===== config.mk =====
export PLATFORM = ihp-sg13g2
export DESIGN_NAME = queue_fifo_param
export DESIGN_NICKNAME = d
export VERILOG_FILES = /design/src/rtl/queue_pkg.sv /design/src/rtl/queue_ram.sv /design/src/rtl/queue_fifo_param.sv
export SDC_FILE = /design/constraint.sdc
export NUM_CORES = 1
export LEC_CHECK = 0
export BUFFER_PORTS_ARGS = -buffer_cell sg13g2_buf_2
export CAP_MARGIN = 30
export CORE_UTILIZATION = 40
export CTS_BUF_LIST = sg13g2_buf_4 sg13g2_buf_8 sg13g2_buf_16
export CTS_CLUSTER_DIAMETER = 80
export DETAILED_ROUTE_END_ITERATION = 7
export GPL_TIMING_DRIVEN = 0
export PLACE_DENSITY = 0.57
export SKIP_LAST_GASP = 1
export SYNTH_ARGS = -nofsm -noshare
export SYNTH_HDL_FRONTEND = slang
export SYNTH_SLANG_ARGS = --single-unit

===== constraint.sdc =====
create_clock -name clk_10khz -period 2.5 [get_ports clk_10khz]
set_input_delay 0 -clock clk_10khz [delete_from_list [all_inputs] [get_ports clk_10khz]]
set_output_delay 0 -clock clk_10khz [all_outputs]
set_load 0.05 [all_outputs]

===== src/rtl/queue_pkg.sv =====
// Shared defaults and helpers for the parametrised circular-buffer queue.
`timescale 1ns/1ps
package queue_pkg;

    localparam int QUEUE_DATA_W_DEF = 8;
    localparam int QUEUE_DEPTH_DEF  = 8;

    // Occupancy counter must reach DEPTH inclusive, hence depth+1 states.
    function automatic int queue_cnt_w(input int depth);
        return $clog2(depth + 1);
    endfunction

endpackage


===== src/rtl/queue_ram.sv =====
// DEPTH x DATA_W storage for the queue: synchronous write, asynchronous read.
`timescale 1ns/1ps
module queue_ram
    import queue_pkg::*;
#(
    parameter int DATA_W = QUEUE_DATA_W_DEF,
    parameter int DEPTH  = QUEUE_DEPTH_DEF,
    parameter int PTR_W  = $clog2(DEPTH)
) (
    input  logic              clk,
    input  logic              we,
    input  logic [PTR_W-1:0]  waddr,
    input  logic [DATA_W-1:0] wdata,
    input  logic [PTR_W-1:0]  raddr,
    output logic [DATA_W-1:0] rdata
);

    logic [DATA_W-1:0] mem_r [DEPTH];

    // Write port; contents are deliberately left out of reset.
    always_ff @(posedge clk) begin
        if (we) begin
            mem_r[waddr] <= wdata;
        end
    end

    assign rdata = mem_r[raddr];

endmodule


===== src/rtl/queue_fifo_param.sv =====
// Parametrised circular-buffer FIFO with sticky error flags and flush.
// Define QUEUE_FWFT_EN for first-word-fall-through output; default is registered output.
`timescale 1ns/1ps
module queue_fifo_param
    import queue_pkg::*;
#(
    parameter int DATA_W = QUEUE_DATA_W_DEF,
    parameter int DEPTH  = QUEUE_DEPTH_DEF,
    parameter int CNT_W  = queue_cnt_w(DEPTH)
) (
    input  logic              clk_10khz,
    input  logic              reset_n,
    input  logic [DATA_W-1:0] data_in,
    input  logic              enqueue_in,
    input  logic              dequeue_in,
    input  logic              clear_in,
    output logic [DATA_W-1:0] data_out,
    output logic              data_valid_out,
    output logic [CNT_W-1:0]  len_out,
    output logic              full_out,
    output logic              empty_out,
    output logic              overflow_out,
    output logic              underflow_out
);

    localparam int PTR_W = $clog2(DEPTH);

    logic [PTR_W-1:0]  wr_ptr_r;
    logic [PTR_W-1:0]  rd_ptr_r;
    logic [CNT_W-1:0]  count_r;
    logic              overflow_r;
    logic              underflow_r;
    logic              empty_s;
    logic              full_s;
    logic              deq_ok_s;
    logic              enq_ok_s;
    logic              we_s;
    logic [DATA_W-1:0] rd_data_s;

    assign empty_s  = (count_r == CNT_W'(0));
    assign full_s   = (count_r == CNT_W'(DEPTH));
    assign deq_ok_s = dequeue_in & ~empty_s;
    // A full queue can still take a word when the head leaves on the same edge.
    assign enq_ok_s = enqueue_in & (~full_s | deq_ok_s);
    assign we_s     = enq_ok_s & reset_n & ~clear_in;

    queue_ram #(
        .DATA_W (DATA_W),
        .DEPTH  (DEPTH),
        .PTR_W  (PTR_W)
    ) u_ram (
        .clk    (clk_10khz),
        .we     (we_s),
        .waddr  (wr_ptr_r),
        .wdata  (data_in),
        .raddr  (rd_ptr_r),
        .rdata  (rd_data_s)
    );

    // Pointers, occupancy and sticky error flags.
    always_ff @(posedge clk_10khz) begin
        if (!reset_n || clear_in) begin
            wr_ptr_r    <= PTR_W'(0);
            rd_ptr_r    <= PTR_W'(0);
            count_r     <= CNT_W'(0);
            overflow_r  <= 1'b0;
            underflow_r <= 1'b0;
        end else begin
            if (enq_ok_s) begin
                wr_ptr_r <= wr_ptr_r + PTR_W'(1);
            end
            if (deq_ok_s) begin
                rd_ptr_r <= rd_ptr_r + PTR_W'(1);
            end
            count_r <= count_r + CNT_W'(enq_ok_s) - CNT_W'(deq_ok_s);
            if (enqueue_in && !enq_ok_s) begin
                overflow_r <= 1'b1;
            end
            if (dequeue_in && !deq_ok_s) begin
                underflow_r <= 1'b1;
            end
        end
    end

    assign len_out       = count_r;
    assign full_out      = full_s;
    assign empty_out     = empty_s;
    assign overflow_out  = overflow_r;
    assign underflow_out = underflow_r;

`ifdef QUEUE_FWFT_EN
    // Head word is shown as long as something is queued; dequeue acknowledges it.
    assign data_out       = empty_s ? {DATA_W{1'b0}} : rd_data_s;
    assign data_valid_out = ~empty_s;
`else
    logic [DATA_W-1:0] data_r;
    logic              valid_r;

    // Registered read: the dequeued head appears one cycle after the dequeue edge.
    always_ff @(posedge clk_10khz) begin
        if (!reset_n || clear_in) begin
            data_r  <= {DATA_W{1'b0}};
            valid_r <= 1'b0;
        end else begin
            valid_r <= deq_ok_s;
            if (deq_ok_s) begin
                data_r <= rd_data_s;
            end
        end
    end

    assign data_out       = data_r;
    assign data_valid_out = valid_r;
`endif

endmodule

# == Word level (Yosys, flattened, before mapping) ==
# Memory sizes are Yosys's and may differ from the RTL's. A register that Yosys moved wholly into a read port is not among the register bits.
# Cells that the tools add are included.
# word_totals
reg_bits,13
ram_bits,64
in_bits,13
output_inout_bits,17
memories,1
# op_classes
n_addsub,4
eq_ne,1
n_mux,2
bitwise,8
n_reduce_logical,7
# memory_table
name,words,word_bits,read_ports,rd_ports_with_merged_regs,wr,line_no,source
u_ram.mem_r,8,8,1,1,1,queue_ram.sv:18,logic [DATA_W-1:0] mem_r [DEPTH];
# op_table
operator,count
adder 3 x 1 -> 3 bit (second input constant),2
adder 4 x 1 -> 4 bit,1
AND 1 bit,4
== test 4 bit (second input constant),1
zero test 4 bit,1
subtractor 4 x 1 -> 4 bit,1
zero test 1 bit,3
NOT 1 bit,3
logical AND 1 bit,2
two-way mux 1 bit,2
logical OR 1 bit,1
bitwise OR 1 bit,1

# == Longest topological paths before layout ==
# Gate-level depths: netlist (run 1).
# logic_depth
depth_word,9
mapped_depth,7
ltp_nobuf,5

# == By module ==
# A second synthesis (run 1) with hierarchy kept.
# hier_totals
cells_unflattened,286
area_unflattened_um2,7248.5
# modules_own_cells
mod,n_inst,cells_per_inst,area_per_inst_um2,seq_area_each_um2
queue_ram,1,175,5370.6,3135.3
queue_fifo_param,1,111,1877.9,1028.8

# == Worst setup path after synthesis (run 1) ==
# OpenSTA, ideal clock, no wires.
# synth_timing
kind,reg-to-reg
start,"register count_r[0], in the netlist len_out[0]"
end,memory u_ram.mem_r[4][0] (netlist name)
t_arrival_ps,1087
t_required_ps,2378
path_slack_ps,1292
path_stages_with_launch,8
path_buffers,3
period_less_slack_ps,1208
cell_sequence,dfrbpq_1 -> buf_16 -> nor3_2 -> nand3_1 -> buf_4 -> nand4_1 -> buf_4 -> mux2_1
# synth_between
elab_chain_len,9
word_cells_on_any_way,11
# synth_rtl
item,line_no,source
start: declaration,queue_fifo_param.sv:30,logic [CNT_W-1:0] count_r;
start signal: assignment,queue_fifo_param.sv:75,count_r <= count_r + CNT_W'(enq_ok_s) - CNT_W'(deq_ok_s);
zero test 4 bit,queue_fifo_param.sv:40,assign empty_s = (count_r == CNT_W'(0));
NOT 1 bit,queue_fifo_param.sv:42,assign deq_ok_s = dequeue_in & ~empty_s;
AND 1 bit,queue_fifo_param.sv:42,
bitwise OR 1 bit (*),queue_fifo_param.sv:44,assign enq_ok_s = enqueue_in & (~full_s | deq_ok_s);
AND 1 bit (*),queue_fifo_param.sv:44,
AND 1 bit (*) (2 in a row),queue_fifo_param.sv:45,assign we_s = enq_ok_s & reset_n & ~clear_in;
two-way mux 1 bit (*),queue_ram.sv:22,if (we) begin
two-way mux 1 bit (implied by the code) (*),queue_ram.sv:23,mem_r[waddr] <= wdata;
end: declaration,queue_ram.sv:18,
# Mark *: on every way between the ends. The rest lies on a longest branch, timed or not.

==> impl_metrics.csv, run 1 <==
group,metric,value,unit
run_status,outcome,"finished with violations",
run_status,failed_checks,"max-fanout violations",
layout,layout-drive-gt1-share,15.1,%
worst_hold_path,hp-class,"in2reg",
yosys,ys_types,34,
clock_tree,cts_buffers,17,
clock_tree,ctsResizeCount,0,
sta,timing.fmax,552,MHz
worst_setup_path,r2r_slack,690,ps
sta,rsz0062_at_grt,"false",
worst_setup_path,path_class,"reg2reg",
worst_hold_path,min_path_cells,3,
worst_setup_path,cpMaxStageDelayCell,"buf_1",
placed_design,gp_congestion,0.451,
floorplanning,io_pins,30,
clock_tree,clockBufferDepth,2,
sta,min_period,1810,ps
sta,post-route-period-util,72.5,%
pwr,p_leak,597,nW
global_route,grt_overflow,0,
yosys,synth.area.top_cells,"dfrbpq_1 57%, mux2_1 16%, mux4_1 8.3%",
worst_setup_path,max_stage_delay,350,ps
routing,route.vias.total,2659,
worst_setup_path,worstReg2RegStart,"rd_ptr_r[0]",
floorplanning,die_y,171,µm
clock_tree,htreeDepth,4,
sta,fin_tns_setup,0,ps
layout,ff_latch_area,4160,µm²
sta,slew_headroom,80.4,%
yosys,yosysWarnings,1,
sta,tightest_slew,492,ps
clock_tree,clock_latency,450,ps
clock_tree,root_buffer,"buf_4",
yosys,ys_seq_area_share,56.5,%
yosys,ys_top_cells_by_count,"85 x dfrbpq_1, 64 x mux2_1, 24 x a21oi_1, 17 x o21ai_1, 16 x mux4_1",
placed_design,numPortBuffers,27,
worst_setup_path,crit_fanout,8,
layout,multi_input_comb_area,2820,µm²
global_route,grt_pass1_vias,2871,
yosys,synth_ff_type,"dfrbpq_1",
worst_setup_path,cp-end-kind,"flip-flop",
layout,nFillCells,966,
layout,syn2layout_area_growth,27.3,%
routing,wl_per_cell,27.6,µm
global_route,track_usage,6.43,%
worst_hold_path,hold_start,"data_in[1]",
yosys,syn_area_per_cell,24.5,µm²
floorplanning,n_tap_cell,0,
clock_tree,clk_pin_slew,40,ps
sta,maxSlewViolCount,0,
routing,drtPass1Iterations,4,
floorplanning,coreArea,17900,µm²
yosys,synth_top_cell_by_area,"dfrbpq_1",
yosys,synth-seq-cells,85,
clock_tree,cts.sinks,85,
worst_setup_path,worstPathArrival,2140,ps
floorplanning,start_util,41.1,%
sta,finalHoldViolations,0,
worst_setup_path,worstPathRequired,2820,ps
sta,holdWs,167,ps
worst_hold_path,whs_endpoint,"u_ram.mem_r[6][1]",
routing,drc,0,
floorplanning,die_width,171,µm
global_route,grt_max_degree,17,
floorplanning,rows,35,
routing,postRouteAntennaNets,0,
pwr,irDropWorstVdd,0.00256,V
sta,fanout_violations,1,
floorplanning,dieArea,29100,µm²
yosys,yosysMostFrequentCell,"dfrbpq_1",
clock_tree,cts_tree,"built",
placed_design,dp_hpwl,9120,µm
global_route,grt_first_pass_wirelength,20400,µm
sta,finalClockSkew,5.77,ps
job,maxCapViolations,0,
routing,via_per_inst,5.66,
worst_setup_path,rr_worst_depth,7,
routing,drt_wl_total,13000,µm
yosys,syn-cell-area,7370,µm²
worst_setup_path,path_cells,"buf_4 -> buf_1 -> buf_8 -> buf_1 -> mux4_1 -> a21oi_1 -> a21oi_1",
pwr,power_density,380,nW/µm²
global_route,antenna_found_initial,0,
worst_setup_path,critPathLaunchType,"flip-flop",
layout,nets,474,
yosys,synthCells,301,
layout,antenna_cells,0,
worst_setup_path,timing.rr.end,"data_out[6]",
sta,report.final.setup_viol,0,
yosys,yosys.area.top_type_share,56.5,%
routing,drtIter0Drc,125,
## where the power goes
| group | total, W | internal, W | switching (W) |
|---|---|---|---|
| Clock | 0.00143 | 0.000989 | 0.000440 |
| Sequential | 0.00194 | 0.00192 | 0.0000219 |
| Combinational | 0.000192 | 0.000106 | 0.0000858 |
| Total | 0.00357 | 0.00302 | 0.000548 |
## registers in the layout, summed over array words and instances (netlist names)
register / cells
data_out: 8
data_valid_out: 1
len_out: 4
overflow_out: 1
rd_ptr_r: 3
u_ram.mem_r: 64
underflow_out: 1
wr_ptr_r: 3
## critical path: cells and delay by family (launching register included)
kind,cells,cell delay [ps]
multiplexers,1,320
flip-flops,1,180
AO/OA/AOI/OAI,2,220
buffers and inverters,4,960
## routing by layer
layer | GRT usage (%) | vias to the layer above | wire (µm)
Metal3 | 10.1 | 39 | 5700
Metal4 | 0 | 0 | 175
Metal1 | - | 1436 | -
Metal2 | 16.3 | 1184 | 7090
Metal5 | 0 | - | 0
## cell families after synthesis
| kind of cell | count (synthesis) | share of synthesized area, % |
|---|---|---|
| DFF | 85 | 56.5 |
| muxes | 80 | 24.0 |
| and+or+nand+nor | 59 | 8.15 |
| AOI/OAI and AO/OA | 43 | 5.44 |
| buffers and inverters | 30 | 5.17 |
| xor gates and xnor gates | 3 | 0.591 |
| other | 1 | 0.0985 |
## layout by cell type (no fill, tap or decap), types with 7 or more instances in the layout
cell / synthesis / routed
a21oi_1: 24 / 24
nand4_1: 7 / 7
buf_1: 3 / 18
nor2b_1: 11 / 11
tiehi: 1 / 85
dfrbpq_1: 85 / 85
mux4_1: 16 / 16
buf_16: 1 / 17
buf_4: 13 / 14
o21ai_1: 17 / 17
inv_1: 7 / 18
buf_2: 2 / 29
nor3_1: 8 / 8
nor2_1: 7 / 7
dlygate4sd3_1: 0 / 15
mux2_1: 64 / 64
## area by class of cell
class / instances / area share, %
Multi-Input combinational cell: 185 / 30.0
Inverter: 9 / 0.639
Clock buffer: 17 / 7.89
Sequential cell: 85 / 44.4
Buffer: 21 / 3.42
Clock inverter: 11 / 0.639
Timing Repair Buffer: 57 / 6.39
Tie cell: 85 / 6.58
## how the worst max path moves through the flow
stage	start	to	slack [ps]	depth (start not counted)
6_report	rd_ptr_r[0]	data_out[6]	690	7
5_1_grt	rd_ptr_r[0]	data_out[6]	560	7
4_1_cts	rd_ptr_r[0]	data_out[6]	650	7
3_5_place_dp	rd_ptr_r[0]	data_out[6]	660	7
3_3_place_gp	len_out[2]	data_out[2]	1290	6
2_1_floorplan	len_out[0]	u_ram.mem_r[4][0]	1290	7
## through the flow
stage | std cells | worst slack [ps] | instance area [µm²] | power [W] | utilization (%)
after detailed placement | 427 | 657 | 8330 | 0.00214 | 46.5
final | 470 | 687 | 9380 | 0.00357 | 52.4
after CTS | 470 | 653 | 9380 | 0.00359 | 52.4
after global routing | 470 | 558 | 9380 | 0.00367 | 52.4
after global placement | 412 | 1290 | 8220 | 0.00214 | 45.9
after floorplan | 385 | 1290 | 7980 | 0.00209 | -
## repair_timing
action	CTS	global route
hold buffers	15	0
endpoints found under the hold margin	81	0
setup buffers	0	0
Power figures use the tool's default switching activity.
==> inputs of run 2 (changes only) <==
ABC_AREA = 1   (was not set)
PLACE_DENSITY = 0.6   (was 0.57)
clock period = 1.5 ns   (was 2.5 ns; I/O delays follow)
==> run 2 against run 1 <==
The flow still finishes with violations (max-fanout violations). Final area shrank 0.25%. Maximum frequency grew 33%. Via count grew 29%. Global-route usage grew 0.59 points. Hold slack lost 66 ps. Setup slack lost 550 ps. Clock power grew 66%. Combinational power grew 99%. Sequential share of layout area grew 0.21 points.
==> impl_metrics.csv, run 2 <==
group,metric,value,unit
yosys,yosysMostFrequentCell,"dfrbpq_1",
yosys,synth_top_cell_by_area,"dfrbpq_1",
routing,route.vias.total,3418,
sta,min_period,1370,ps
worst_setup_path,max_stage_delay,230,ps
routing,drtIter0Drc,183,
routing,wl_metal2,8110,µm
pwr,irDropWorstVdd,0.0107,V
routing,drc,0,
layout,most-common-layout-cells,"85 x tiehi, 80 x dfrbpq_1, 72 x nand2_1",
floorplanning,io_pins,30,
worst_setup_path,path_class,"reg2reg",
yosys,yosysWarnings,1,
layout,fin_cells,626,
yosys,ys_types,29,
routing,highest_layer,"Metal4",
floorplanning,coreArea,17700,µm²
layout,antenna_cells,0,
sta,rsz0062_at_grt,"true",
yosys,syn-cell-area,7240,µm²
global_route,grt_max_degree,17,
layout,final_util,52.8,%
floorplanning,rows,35,
yosys,yosys.area.top_type_share,57.5,%
pwr,power_density,644,nW/µm²
routing,dr_wl_metal4,209,µm
worst_setup_path,crit_fanout,8,
sta,finalClockSkew,2.86,ps
routing,route.metal3.wl,5890,µm
routing,via_per_inst,5.46,
placed_design,numPortBuffers,29,
layout,top_register,"u_ram.mem_r",
routing,wl_per_cell,22.7,µm
floorplanning,die_y,169,µm
global_route,grt_overflow,0,
global_route,antenna_found_initial,0,
layout,final_common_cell,"tiehi",
global_route,grt_pass1_vias,3505,
sta,fanout_violations,1,
clock_tree,root_buffer,"buf_4",
worst_setup_path,cp-end-kind,"flip-flop",
yosys,synth_ff_type,"dfrbpq_1",
layout,layout-drive-gt1-share,15.3,%
clock_tree,clockBufferDepth,2,
sta,post-route-period-util,91.1,%
layout,syn2layout_area_growth,29.3,%
floorplanning,n_tap_cell,0,
worst_setup_path,cp_num_buf_inv,4,
worst_setup_path,path_cells,"nor2_2 -> nand4_1 -> nand2_2 -> nor2_2 -> inv_1 -> nor2_2 -> nand3_1 -> buf_4 -> buf_4 -> buf_2 -> o21ai_1",
pwr,power.internal,0.00501,W
placed_design,gp_congestion,0.442,
routing,drtPass1Iterations,4,
pwr,p_sw_share,16.8,%
worst_setup_path,critPathLaunchType,"flip-flop",
pwr,power_switching,0.00101,W
floorplanning,start_util,40.8,%
layout,ff_latch_area,4170,µm²
worst_setup_path,crit_top_cell,"nor2_2",
layout,largest_reg_flops,64,
clock_tree,cts_buffers,17,
run_status,failed_checks,"max-fanout violations",
routing,postRouteAntennaNets,0,
sta,finalHoldViolations,0,
sta,report.final.setup_viol,0,
sta,tightest_slew,331,ps
yosys,synth.area.top_cells,"dfrbpq_1 58%, o21ai_1 8.1%, nand2_1 7.2%",
worst_setup_path,worstPathArrival,1690,ps
yosys,synth-seq-cells,85,
global_route,track_usage,7.02,%
sta,slew_headroom,86.8,%
pwr,seq_power_share,54.2,%
yosys,synthCells,444,
pwr,power_frac_clock,39.4,%
worst_hold_path,hp-class,"in2reg",
routing,drt_wl_total,14200,µm
placed_design,dp_hpwl,10700,µm
clock_tree,clock_latency,460,ps
yosys,ys_top_cells_by_count,"85 x dfrbpq_1, 72 x nand2_1, 65 x o21ai_1, 52 x a21oi_1, 41 x inv_1",
clock_tree,clk_pin_slew,40,ps
sta,maxSlewViolCount,0,
worst_setup_path,worstPathRequired,1820,ps
clock_tree,cts.sinks,85,
placed_design,dp_cells,577,
job,maxCapViolations,0,
clock_tree,htreeDepth,4,
sta,timing.fmax,731,MHz
layout,nFillCells,1013,
global_route,grt_first_pass_wirelength,22500,µm
pwr,p_leak,575,nW
layout,nets,630,
worst_setup_path,cpMaxStageDelayCell,"dfrbpq_2",
floorplanning,dieArea,28700,µm²
layout,multi_input_comb_area,2580,µm²
yosys,ys_seq_area_share,57.5,%
worst_setup_path,cp_top_family,"simple AND/OR/NAND/NOR gates",
run_status,outcome,"finished with violations",
clock_tree,cts_tree,"built",
yosys,syn_area_per_cell,16.3,µm²
floorplanning,die_width,169,µm
pwr,comb_power_share,6.3,%
run 2: final timing paths:
check | from | slack (ps) | endpoint | cells past startpoint
setup / recovery | len_out[2] | 130 | u_ram.mem_r[3][0] | 11
hold / removal | data_in[7] | 100 | u_ram.mem_r[4][7] | 4
setup reg to reg | len_out[2] | 130 | u_ram.mem_r[3][0] | 11
hold reg to reg | u_ram.mem_r[1][2] | 290 | u_ram.mem_r[1][2] | 2
run 2: per-layer routing:
metal   GRT usage [%]  vias to the layer above
Metal1              -                     1819
Metal4              0                        0
Metal2           18.4                     1554
Metal5              0                        -
Metal3           10.6                       45
run 2: layout make-up:
class                      instances  area share (%)
clock inverter                    11           0.640
tie                               85            6.60
buffer                            21            2.56
inverter                          43            2.58
timing repair buffer              71            7.51
multi-input combinational        293            27.6
clock buffer                      17            7.91
sequential                        85            44.6
run 2: cell families (layout without fill, tap and decap cells):
group,count (synthesis),count (layout),share of synthesized area (%)
and+or+nand+nor,164,164,18.8
AOI/OAI and AO/OA,126,126,16.2
DFF,85,85,57.5
buffers and inverters,65,163,6.75
xor gates and xnor gates,3,3,0.602
other,1,85,0.100
run 2: repair_timing:
action / in CTS / in global routing
setup buffers: 4 / 6
hold endpoints to repair: 78 / 0
resized for setup: 4 / 12
pin swaps: 2 / 1
setup endpoints to repair: 40 / 51
hold buffers: 13 / 0
cloned: 0 / 0
run 2: power by group through the flow:
stage	Combinational, W	Clock, W	Sequential (W)
finish	0.000382	0.00237	0.00327
floorplan	0.000223	0	0.00331
global placement	0.000344	0	0.00330
detailed placement	0.000357	0	0.00330
global route	0.000436	0.00250	0.00328
CTS	0.000382	0.00242	0.00327
run 2: tightest hold or removal path: stages:
cell and delay, ps:
dlygate4sd3_1 360, buf_2 90, nand2_2 40, o21ai_1 40
run 2: per-stage QoR:
stage / worst slack, ps / instance area, µm² / power [W] / hold slack [ps] / setup TNS, ps
after CTS: 4.26 / 9310 / 0.00606 / 78.7 / 0
after global placement: 30.3 / 8110 / 0.00364 / 183 / 0
final: 133 / 9350 / 0.00602 / 100 / 0
after global routing: -5.59 / 9350 / 0.00621 / 84.0 / -7.01
after detailed placement: -195 / 8250 / 0.00366 / 187 / -2690
after floorplan: 150 / 7850 / 0.00353 / 92.7 / 0
==> inputs of run 3 (changes only) <==
ABC_AREA = not set   (was 1)
==> run 3 against run 2 <==
The flow still finishes with violations (max-fanout violations). Clock power barely moved. Via count fell by 21%. Count of clock-buffer cells in the layout did not move. Final cell count fell by 24%. Maximum frequency fell by 2.4%. Final area rose by 1.0%. Utilization barely moved. Global-route usage fell by 0.79 points.
==> impl_metrics.csv, run 3 (synthesis results as in run 1) <==
group,metric,value,unit
layout,ff_latch_area,4160,µm²
global_route,track_usage,6.23,%
layout,antenna_cells,0,
global_route,antenna_found_initial,0,
worst_setup_path,worstPathArrival,1740,ps
worst_setup_path,worstPathRequired,1840,ps
sta,timing.fmax,714,MHz
global_route,grt_first_pass_wirelength,19700,µm
routing,route.vias.total,2684,
routing,postRouteAntennaNets,0,
job,maxCapViolations,0,
routing,route.metal3.wl,5460,µm
worst_setup_path,cpMaxStageDelayCell,"dfrbpq_1",
clock_tree,cts.sinks,85,
layout,final_cell_area,9450,µm²
clock_tree,cts_buffers,17,
sta,slew_headroom,81.8,%
global_route,grt_pass1_vias,2831,
worst_setup_path,worstReg2RegStart,"len_out[0]",
sta,report.final.setup_viol,0,
routing,drtIter0Drc,133,
worst_setup_path,critPathLaunchType,"flip-flop",
floorplanning,start_util,41.1,%
clock_tree,clock_latency,460,ps
placed_design,numPortBuffers,27,
worst_setup_path,max_stage_delay,210,ps
sta,maxSlewViolCount,0,
clock_tree,clockBufferDepth,2,
pwr,p_leak,592,nW
worst_setup_path,cp_top_family,"buffers and inverters",
floorplanning,die_width,171,µm
layout,multi_input_comb_area,2820,µm²
routing,wl_metal2,6930,µm
clock_tree,root_buffer,"buf_4",
routing,wl_per_cell,26.5,µm
layout,nets,477,
placed_design,dp_cells,427,
sta,fin_tns_setup,0,ps
routing,drc,0,
pwr,irDropWorstVdd,0.00307,V
layout,fin_cells,473,
layout,top_register,"u_ram.mem_r",
floorplanning,rows,35,
sta,finalHoldViolations,0,
floorplanning,coreArea,17900,µm²
sta,post-route-period-util,93.4,%
worst_setup_path,r2r_slack,100,ps
run_status,failed_checks,"max-fanout violations",
sta,fanout_violations,1,
routing,via_per_inst,5.67,
run_status,outcome,"finished with violations",
layout,nFillCells,969,
worst_hold_path,hold_start,"data_in[3]",
sta,min_period,1400,ps
routing,dr_wl_metal4,145,µm
pwr,p_total,0.00594,W
worst_setup_path,crit_fanout,8,
clock_tree,cts_tree,"built",
global_route,grt_max_degree,17,
worst_setup_path,path_cells,"buf_16 -> buf_2 -> nor3_2 -> nand3_1 -> buf_4 -> buf_2 -> nand3_1 -> buf_4 -> mux2_1",
floorplanning,dieArea,29100,µm²
global_route,grt_overflow,0,
clock_tree,htreeDepth,4,
routing,drtPass1Iterations,4,
layout,largest_reg_flops,64,
layout,most-common-layout-cells,"85 x dfrbpq_1, 85 x tiehi, 64 x mux2_1",
pwr,power_density,629,nW/µm²
routing,drt_wl_total,12500,µm
sta,holdWs,160,ps
layout,syn2layout_area_growth,28.2,%
worst_setup_path,setup.worst_path.start,"len_out[0]",
worst_setup_path,path_class,"reg2reg",
worst_setup_path,cp-end-kind,"flip-flop",
placed_design,gp_congestion,0.451,
floorplanning,n_tap_cell,0,
sta,finalClockSkew,8.02,ps
placed_design,dp_hpwl,8690,µm
sta,tightest_slew,458,ps
worst_setup_path,cp_num_buf_inv,5,
layout,layout-drive-gt1-share,16.1,%
floorplanning,die_y,171,µm
floorplanning,io_pins,30,
placed_design,post_dp_cell_area,8330,µm²
clock_tree,clk_pin_slew,40,ps
worst_hold_path,hp-class,"in2reg",
run 3: changes by cell type in the layout (fill, tap and decap cells not counted), sizes merged, moves of 3 or more:
cell | before | now
a21oi | 54 | 24
a22oi | 5 | 0
buf | 97 | 83
dlygate4sd3 | 12 | 15
inv | 54 | 20
mux2 | 0 | 64
mux4 | 0 | 16
nand2 | 77 | 2
nand3 | 29 | 5
nand3b | 0 | 4
nand4 | 2 | 7
nor2 | 36 | 8
nor2b | 5 | 11
o21ai | 65 | 17
run 3: per-stage QoR:
stage	setup slack [ps]	utilization, %
after global placement	335	45.9
after floorplan	292	-
final	98.6	52.8
after detailed placement	-274	46.5
after CTS	6.79	52.4
after global routing	-10.6	52.8
run 3: area by class of cell:
class / instances / share of cell area [%]
Sequential cell: 85 / 44.1
Multi-Input combinational cell: 185 / 29.8
Clock buffer: 17 / 7.83
Timing Repair Buffer: 60 / 6.72
Tie cell: 85 / 6.53
Buffer: 21 / 3.78
Clock inverter: 11 / 0.634
Inverter: 9 / 0.634
run 3: worst min-delay path: stages:
cell           delay, ps
dlygate4sd3_1        340
buf_2                110
mux2_1               100
run 3: final timing paths:
path,to,cells past startpoint
hold / removal,u_ram.mem_r[0][3],3
setup reg to reg,u_ram.mem_r[1][7],9
setup / recovery,u_ram.mem_r[1][7],9
hold reg to reg,overflow_out,2
run 3: where the power goes:
group	switching, W	internal, W
Sequential	0.0000371	0.00320
Combinational	0.000142	0.000178
Clock	0.000731	0.00165
Total	0.000911	0.00503
run 3: what timing repair did:
| action | CTS | global route |
|---|---|---|
| setup buffers | 1 | 2 |
| pin swaps | 1 | 4 |
| cloned | 0 | 0 |
| hold buffers | 15 | 0 |
| endpoints found under the setup margin | 8 | 48 |
| gates resized for setup | 2 | 8 |
| endpoints found under the hold margin | 81 | 0 |
run 3: per-layer routing:
layer | vias to the layer above | global-route usage [%] | share of wire [%]
Metal5 | - | 0 | 0
Metal4 | 0 | 0.109 | 1.2
Metal3 | 25 | 9.76 | 44
Metal1 | 1443 | - | -
Metal2 | 1216 | 15.7 | 55
